$ cat src/rtl/tick_counter.sv
// Prescaled up/down modulo counter with IDLE/RUN/DONE sequencing, one-shot mode,
// saturating synchronous load and registered tick/tc pulses.
//
// state | meaning
// IDLE  | stopped; q holds, prescaler cleared
// RUN   | prescaler advances on en; each prescaler terminal steps q
// DONE  | one-shot finished; q holds the wrapped value until start/stop
module tick_counter #(
  parameter int DIV_W = 28,
  parameter int CNT_W = 3
) (
  input  logic             clk,
  input  logic             rst,
  input  logic             en,
  input  logic [DIV_W-1:0] div_val,
  input  logic [CNT_W-1:0] mod_val,
  input  logic             dir,
  input  logic             oneshot,
  input  logic             start,
  input  logic             stop,
  input  logic             load,
  input  logic [CNT_W-1:0] load_val,
  output logic [CNT_W-1:0] q,
  output logic             tick,
  output logic             tc,
  output logic             busy,
  output logic             done
);

  typedef enum logic [1:0] {
    S_IDLE = 2'd0,
    S_RUN  = 2'd1,
    S_DONE = 2'd2
  } state_t;

  state_t           r_state;
  state_t           w_state_nxt;
  logic [DIV_W-1:0] r_pre;
  logic [DIV_W-1:0] w_pre_nxt;
  logic [CNT_W-1:0] r_q;
  logic [CNT_W-1:0] w_q_nxt;
  logic [CNT_W-1:0] w_q_adv;
  logic [CNT_W-1:0] w_load_sat;
  logic             r_tick;
  logic             r_tc;
  logic             r_busy;
  logic             r_done;
  logic             w_tick_nxt;
  logic             w_tc_nxt;
  logic             w_wrap;
  logic             w_pre_hit;

  // >= rather than == so that lowering div_val below the running count ticks at once
  assign w_pre_hit  = (r_pre >= div_val);
  assign w_load_sat = (load_val > mod_val) ? mod_val : load_val;

  // Next count value for one tick; out-of-range q is pulled back into 0..mod_val
  always_comb begin
    w_q_adv = r_q;
    w_wrap  = 1'b0;
    if (dir) begin
      if (r_q >= mod_val) begin
        w_q_adv = '0;
        w_wrap  = 1'b1;
      end else begin
        w_q_adv = r_q + CNT_W'(1);
      end
    end else begin
      if (r_q > mod_val) begin
        w_q_adv = mod_val;
      end else if (r_q == '0) begin
        w_q_adv = mod_val;
        w_wrap  = 1'b1;
      end else begin
        w_q_adv = r_q - CNT_W'(1);
      end
    end
  end

  // Per-cycle priority: load, then stop, then start, then tick advance
  always_comb begin
    w_state_nxt = r_state;
    w_pre_nxt   = r_pre;
    w_q_nxt     = r_q;
    w_tick_nxt  = 1'b0;
    w_tc_nxt    = 1'b0;
    if (load) begin
      w_q_nxt   = w_load_sat;
      w_pre_nxt = '0;
    end else if (stop) begin
      w_pre_nxt   = '0;
      w_state_nxt = S_IDLE;
    end else begin
      case (r_state)
        S_IDLE, S_DONE: begin
          if (start) begin
            w_state_nxt = S_RUN;
            w_pre_nxt   = '0;
          end
        end
        S_RUN: begin
          if (en) begin
            if (w_pre_hit) begin
              w_pre_nxt  = '0;
              w_tick_nxt = 1'b1;
              w_q_nxt    = w_q_adv;
              w_tc_nxt   = w_wrap;
              if (w_wrap && oneshot) begin
                w_state_nxt = S_DONE;
              end
            end else begin
              w_pre_nxt = r_pre + DIV_W'(1);
            end
          end
        end
        default: begin
          w_state_nxt = S_IDLE;
          w_pre_nxt   = '0;
        end
      endcase
    end
  end

  always_ff @(posedge clk) begin
    if (rst) begin
      r_state <= S_IDLE;
      r_pre   <= '0;
      r_q     <= '0;
      r_tick  <= 1'b0;
      r_tc    <= 1'b0;
      r_busy  <= 1'b0;
      r_done  <= 1'b0;
    end else begin
      r_state <= w_state_nxt;
      r_pre   <= w_pre_nxt;
      r_q     <= w_q_nxt;
      r_tick  <= w_tick_nxt;
      r_tc    <= w_tc_nxt;
      r_busy  <= (w_state_nxt == S_RUN);
      r_done  <= (w_state_nxt == S_DONE);
    end
  end

  assign q    = r_q;
  assign tick = r_tick;
  assign tc   = r_tc;
  assign busy = r_busy;
  assign done = r_done;

endmodule

$ cat config.mk
export PLATFORM = asap7
export DESIGN_NAME = tick_counter
export DESIGN_NICKNAME = d
export VERILOG_FILES = /design/src/rtl/tick_counter.sv
export SDC_FILE = /design/constraint.sdc
export NUM_CORES = 1
export LEC_CHECK = 0
export BUFFER_PORTS_ARGS = -buffer_cell BUFx2_ASAP7_75t_R
export CORE_MARGIN = 0.5
export CORE_UTILIZATION = 35
export CORNER = WC
export CTS_BUF_LIST = BUFx16f_ASAP7_75t_R
export DETAILED_ROUTE_END_ITERATION = 7
export GPL_TIMING_DRIVEN = 0
export PLACE_DENSITY = 0.66
export SLEW_MARGIN = 20
export SYNTH_ARGS = -nofsm -noshare
export SYNTH_HDL_FRONTEND = slang
export SYNTH_SLANG_ARGS = --single-unit
$ cat constraint.sdc
# times in ps, capacitances in fF
create_clock -name clk -period 579 [get_ports clk]
set_input_delay 0 -clock clk [delete_from_list [all_inputs] [get_ports clk]]
set_output_delay 0 -clock clk [all_outputs]
set_load 3 [all_outputs]
==> results.tsv, run 1 <==
metric	value	unit
DR iter-0 viols	42	
Pwr Density	3270	nW/um^2
# diodes	0	
global-route wire length before repair	1.16	mm
Hold Crit Class	in -> reg	
area share of the largest cell type after synthesis	26.3	%
Hold WS	1.99	ps
Core Area	113	sq um
CTS Sinks	37	
top cells by area, synth	DFFHQNx1, AND3x4, XNOR2x2, NAND2x1, OR3x1	
CTS clk-pin slew, worst paths	15	ps
remaining antenna violation count after routing	0	
synthesized cell area	41.0	sq um
worst r2r path cells	9	
Final Power	162	uW
period utilisation layout	97.1	%
unrepaired setup endpoints after global routing	no	
# rows	39	
Clock Latency Late Sink	55	ps
hold path start	stop	
register-to-register setup slack	17	ps
CTS Buffer Depth	2	
Initial Util	36.3	%
largest area contributor in the synthesized netlist	DFFHQNx1	
share of cells above drive strength 1	50.4	%
Worst slew margin	69.8	%
CP max stage cell	DFFHQNx1	
Bufs and invs on worst path	2	
WHS Endpoint	r_pre[27]	
Synth Area per Inst	0.131	sq um
#FFs+latches synth	37	
final setup fails	0	
die area	140	sq um
GPL Wtd Cong	0.555	
critical path arrival	611	ps
Synth Flop Type	DFFHQNx1	
area growth from synthesis to layout	20.7	%
peak supply drop	2.28	mV
FMAX	1780	MHz
Post-Route Skew	3.19	ps
most numerous cell in the Yosys netlist	DFFHQNx1	
CTS tree	done	
total grt overflow	0	
Seq. cell area	10.8	sq um
Post-synth top cells	DFFHQNx1, NAND2x1, INVx1	
Post-Syn Instances	313	
Startpoint Class	flip-flop	
fin area	49.5	sq um
worst-path cell chain	XNOR2x2 -> OR5x1 -> AO211x2 -> AOI211x1 -> OR5x1 -> AOI21x1 -> BUFx2 -> OA211x2 -> BUFx2	
largest net degree at the start of global routing	12	
slew at the pin with the worst max-slew slack	96.6	ps
WL final	709	microns
Crit path max-delay family	compound AO/OA/AOI/OAI gates	
Area after DPL	46.7	sq um
Setup crit end kind	flip-flop	
Hold Vio Cnt, Final	0	
fin crit period	562	ps
vias in the first global route	2791	
# fillers	576	
CP peak stage delay	102	ps
Boundary Pins	49	
Post-Syn Nets	355	
Post-synth ARST share	0	%
multi-input logic area	27.7	sq um
post-layout net count	422	
Pleak	0.651	uW
die width	11.8	microns
First-pass DRT Iterations	3	
Final HPWL DP	562	microns
status	completed	
Synth warnings	1	
Yosys cell types	42	
CTS Buf Count	5	
WL per Instance	1.54	microns
root buffer cell	BUFx16f	
Vias per Instance	6.37	
fin. max-slew vios	0	
Buffers on Ports	47	
maxcap violations	0	
DRC	0	
chip height	11.8	microns
R2R Path End	r_pre[7]	
# H-tree levels	2	
WP data required	628	ps
WS Path Type	reg -> reg	
total vias in the final route	2926	
Crit Path Max Fanout	5	
worst r2r src	r_pre[18]	
sequential fraction of the synthesis area	26.3	%
GRT Total Usage	6.32	%
worst hold stages	3	
[timing repair]
action | 4_1_cts | 5_1_grt
hold endpoints to repair | 4 | 0
cloned | 0 | 1
pin swaps | 1 | 1
resized for setup | 0 | 1
setup buffers | 1 | 9
endpoints found under the setup margin | 4 | 16
hold buffers | 2 | 0
[placed cells by master, fill, tap and decap left out, types with 4 or more instances in the layout]
cell type / netlist / layout
XNOR2x2: 15 / 15
OA211x2: 8 / 8
AND3x1: 12 / 12
MAJx2: 6 / 6
OR5x1: 5 / 5
BUFx2: 8 / 67
NOR2x1: 10 / 10
AND4x1: 4 / 4
OR2x2: 14 / 14
OR4x1: 8 / 8
OA22x2: 6 / 6
AO221x1: 5 / 5
OR3x1: 20 / 20
AND3x4: 12 / 12
XOR2x2: 10 / 10
DFFHQNx1: 37 / 37
OAI21x1: 15 / 15
OA21x2: 7 / 7
AO21x1: 10 / 10
BUFx16f: 0 / 5
INVx1: 22 / 23
AND2x2: 17 / 17
NAND2x1: 23 / 23
BUFx6f: 4 / 5
[where the power goes]
part	switching [uW]	internal, uW	leakage, uW	total, uW
clock network	24.3	47.6	0.0375	71.9
logic	12.9	14.6	0.520	28.0
registers	0.557	61.2	0.0938	61.9
total	37.7	123	0.651	162
[metrics by stage]
step           std cells  util [%]  setup TNS, ps  worst slack [ps]
6_report             459      43.8              0              17.0
5_1_grt              459      43.8              0              1.29
4_1_cts              449      43.1              0              8.08
3_5_place_dp         438      41.3          -30.8             -7.68
3_3_place_gp         438      41.3          -22.5             -5.68
2_1_floorplan        313         -              0              34.7
[metal layers]
| metal | wire length (microns) | share of wire (%) | global-route usage, % |
|---|---|---|---|
| M4 | 46 | 6.5 | 1.57 |
| M2 | 316 | 45 | 15.2 |
| M3 | 327 | 46 | 12.3 |
| M7 | 0 | 0 | 0 |
| M6 | 0 | 0 | 0 |
| M5 | 18 | 2.5 | 1.71 |
[worst register-to-register path: stages, from the launching register on]
cell	delay [ps]
DFFHQNx1	102
XNOR2x2	70
OR5x1	70
AO211x2	42
AOI211x1	51
OR5x1	64
AOI21x1	31
BUFx2	42
OA211x2	55
BUFx2	31
[cell type report]
cell class / count / area share [%]
plain buffers: 16 / 3.24
inverters: 23 / 2.06
repair buffers: 60 / 8.86
clock inverters: 3 / 0.353
flip-flops and latches: 37 / 21.8
well taps: 78 / 4.59
clock buffers: 5 / 3.24
multi-input cells: 237 / 55.9
[worst max-delay path by stage]
stage	start	endpoint	slack [ps]	cells after the start
2_1_floorplan	r_pre[4]	r_pre[25]	35	9
3_3_place_gp	r_pre[23]	r_pre[13]	-6	8
3_5_place_dp	r_pre[23]	r_pre[13]	-8	8
4_1_cts	r_pre[23]	r_pre[13]	8	8
5_1_grt	r_pre[18]	r_pre[7]	1	9
6_report	r_pre[18]	r_pre[7]	17	9
[registers in the layout, summed over array words and instances (netlist names)]
| name | cells |
|---|---|
| tc | 1 |
| tick | 1 |
| q | 3 |
| busy | 1 |
| r_pre | 28 |
| done | 1 |
| r_state | 2 |
[cells by family after synthesis]
group	synth area share (%)
AOI/OAI and AO/OA	20.3
xor gates and xnor gates	9.77
adders and majority gates	1.92
buffers and inverters	6.25
DFF	26.3
and+or+nand+nor	35.5
Power figures use the tool's default switching activity.
==> inputs of run 2 (changes only) <==
--- a/config.mk
+++ b/config.mk
@@ -13,6 +13,7 @@
 export DETAILED_ROUTE_END_ITERATION = 7
 export GPL_TIMING_DRIVEN = 0
 export PLACE_DENSITY = 0.66
+export REMOVE_ABC_BUFFERS = 1
 export SLEW_MARGIN = 20
 export SYNTH_ARGS = -nofsm -noshare
 export SYNTH_HDL_FRONTEND = slang
==> constraint.sdc (replaced) <==
# times in ps, capacitances in fF
create_clock -name clk -period 579 [get_ports clk]
set_input_delay 0 -clock clk [delete_from_list [all_inputs] [get_ports clk]]
set_output_delay 0 -clock clk [all_outputs]
set_load 2 [all_outputs]
==> run 2 against run 1 <==
First-iteration DRC count is 55% higher. Wire length is 1.1% lower. Critical path depth is the same. Power down 1.8%. Cell area down 3.5%. Sequential share of layout area up 0.82 points. Die area stayed put. Utilization shrank 1.5 points.
==> results.tsv, run 2 (synthesis gave the netlist of run 1 again) <==
metric	value	unit
Worst slew margin	53.2	%
Crit path max-delay family	compound AO/OA/AOI/OAI gates	
Setup crit end kind	flip-flop	
root buffer cell	BUFx16f	
CTS tree	done	
Hold Crit Class	in -> reg	
unrepaired setup endpoints after global routing	no	
post-layout net count	403	
R2R Path End	r_pre[7]	
die area	140	sq um
Vias per Instance	6.63	
Post-Route Skew	3.03	ps
# rows	39	
CTS Buf Count	5	
Pleak	0.607	uW
worst r2r src	r_pre[23]	
GPL Wtd Cong	0.513	
CTS Buffer Depth	2	
Hold Vio Cnt, Final	0	
share of cells above drive strength 1	48.3	%
CTS Sinks	37	
# diodes	0	
Bufs and invs on worst path	2	
# fillers	535	
Final HPWL DP	559	microns
peak supply drop	2.02	mV
Initial Util	36.3	%
WP data required	613	ps
global-route wire length before repair	1.16	mm
most frequent cells in the layout	BUFx2, DFFHQNx1, NAND2x1	
fin crit period	563	ps
chip height	11.8	microns
Clock Latency Late Sink	55	ps
Buffers on Ports	48	
worst hold stages	3	
DRC	0	
maxcap violations	0	
Util after Layout	42.2	%
total grt overflow	0	
# H-tree levels	2	
hold path start	stop	
GRT Total Usage	6.29	%
Startpoint Class	flip-flop	
remaining antenna violation count after routing	0	
DR iter-0 viols	65	
worst-path cell chain	OR2x2 -> AND3x1 -> AO32x1 -> AO221x1 -> OR5x1 -> AOI21x1 -> BUFx4f -> BUFx6f -> OA211x2	
register-to-register setup slack	16	ps
critical path arrival	597	ps
post-route insts no fill	438	
fin. max-slew vios	0	
WL per Instance	1.60	microns
Boundary Pins	49	
worst r2r path cells	9	
WHS Endpoint	r_pre[27]	
commonest non-fill, non-tap cell in the layout	BUFx2	
Core Area	113	sq um
WL final	701	microns
CTS clk-pin slew, worst paths	14	ps
period utilisation layout	97.2	%
CP peak stage delay	108	ps
largest net degree at the start of global routing	14	
die width	11.8	microns
area growth from synthesis to layout	16.5	%
Largest register FFs	28	
First-pass DRT Iterations	4	
Pwr Density	3330	nW/um^2
Largest Register	r_pre	
placed insts	426	
slew at the pin with the worst max-slew slack	150	ps
FMAX	1780	MHz
vias in the first global route	2750	
total vias in the final route	2903	
Crit Path Max Fanout	7	
CP max stage cell	DFFHQNx1	
status	completed	
final setup fails	0	
WS Path Type	reg -> reg	
-- run 2: area by class of cell --
cell class | instances | area [sq um] | share of cell area (%)
Timing Repair Buffer | 57 | 4.34 | 9.09
Sequential cell | 37 | 10.8 | 22.6
Tap cell | 78 | 2.27 | 4.76
Multi-Input combinational cell | 237 | 27.7 | 57.9
Clock buffer | 5 | 1.60 | 3.36
Inverter | 23 | 1.02 | 2.14
Clock inverter | 1 | 0.0583 | 0.122
-- run 2: worst max path at each step --
stage / end / depth (start not counted) / start
after floorplan: r_pre[23] / 7 / r_pre[22]
after global placement: r_pre[23] / 7 / r_pre[22]
after detailed placement: r_pre[7] / 9 / r_pre[22]
after CTS: r_pre[22] / 6 / r_pre[4]
after global routing: r_pre[7] / 9 / r_pre[16]
final: r_pre[7] / 9 / r_pre[23]
-- run 2: routing by layer --
metal	routed length (microns)	GRT usage, %	vias to the layer above
M1	-	-	1209
M2	299	15.1	1551
M3	340	12.5	111
M4	38	1.43	30
M5	22	1.62	2
M6	0	0	0
M7	0	0	-
-- run 2: per-stage QoR --
step | hold slack (ps) | total power, uW | cell area, sq um | setup TNS (ps) | setup slack (ps)
final | 2.63 | 159 | 47.8 | 0 | 16.1
after CTS | 1.82 | 160 | 47.6 | 0 | 4.35
after detailed placement | 42.8 | 90.2 | 45.7 | -250 | -37.5
after floorplan | -7.00 | 81.5 | 39.5 | -983 | -50.6
after global routing | 7.87 | 163 | 47.8 | 0 | 0.555
after global placement | 43.1 | 89.5 | 45.3 | -2488 | -108
-- run 2: worst register-to-register path: cells and delay by family (launching register included) --
family	cells	stage delay (ps)
AOI/OAI and AO/OA	4	183
and+or+nand+nor	3	173
DFF	1	108
buffers and inverters	2	80
-- run 2: repair_timing --
item / 4_1_cts / 5_1_grt
gates resized for setup: 1 / 1
cloned: 0 / 0
pin swaps: 1 / 2
endpoints found under the hold margin: 4 / 0
hold buffers: 2 / 0
setup endpoints to repair: 7 / 14
setup buffers: 2 / 2
-- run 2: where the power goes --
group | internal [uW] | switching (uW) | total (uW) | leakage, uW
combinational | 14.3 | 11.7 | 26.5 | 0.476
sequential | 61.3 | 1.41 | 62.8 | 0.0943
clock | 46.8 | 22.8 | 69.6 | 0.0361
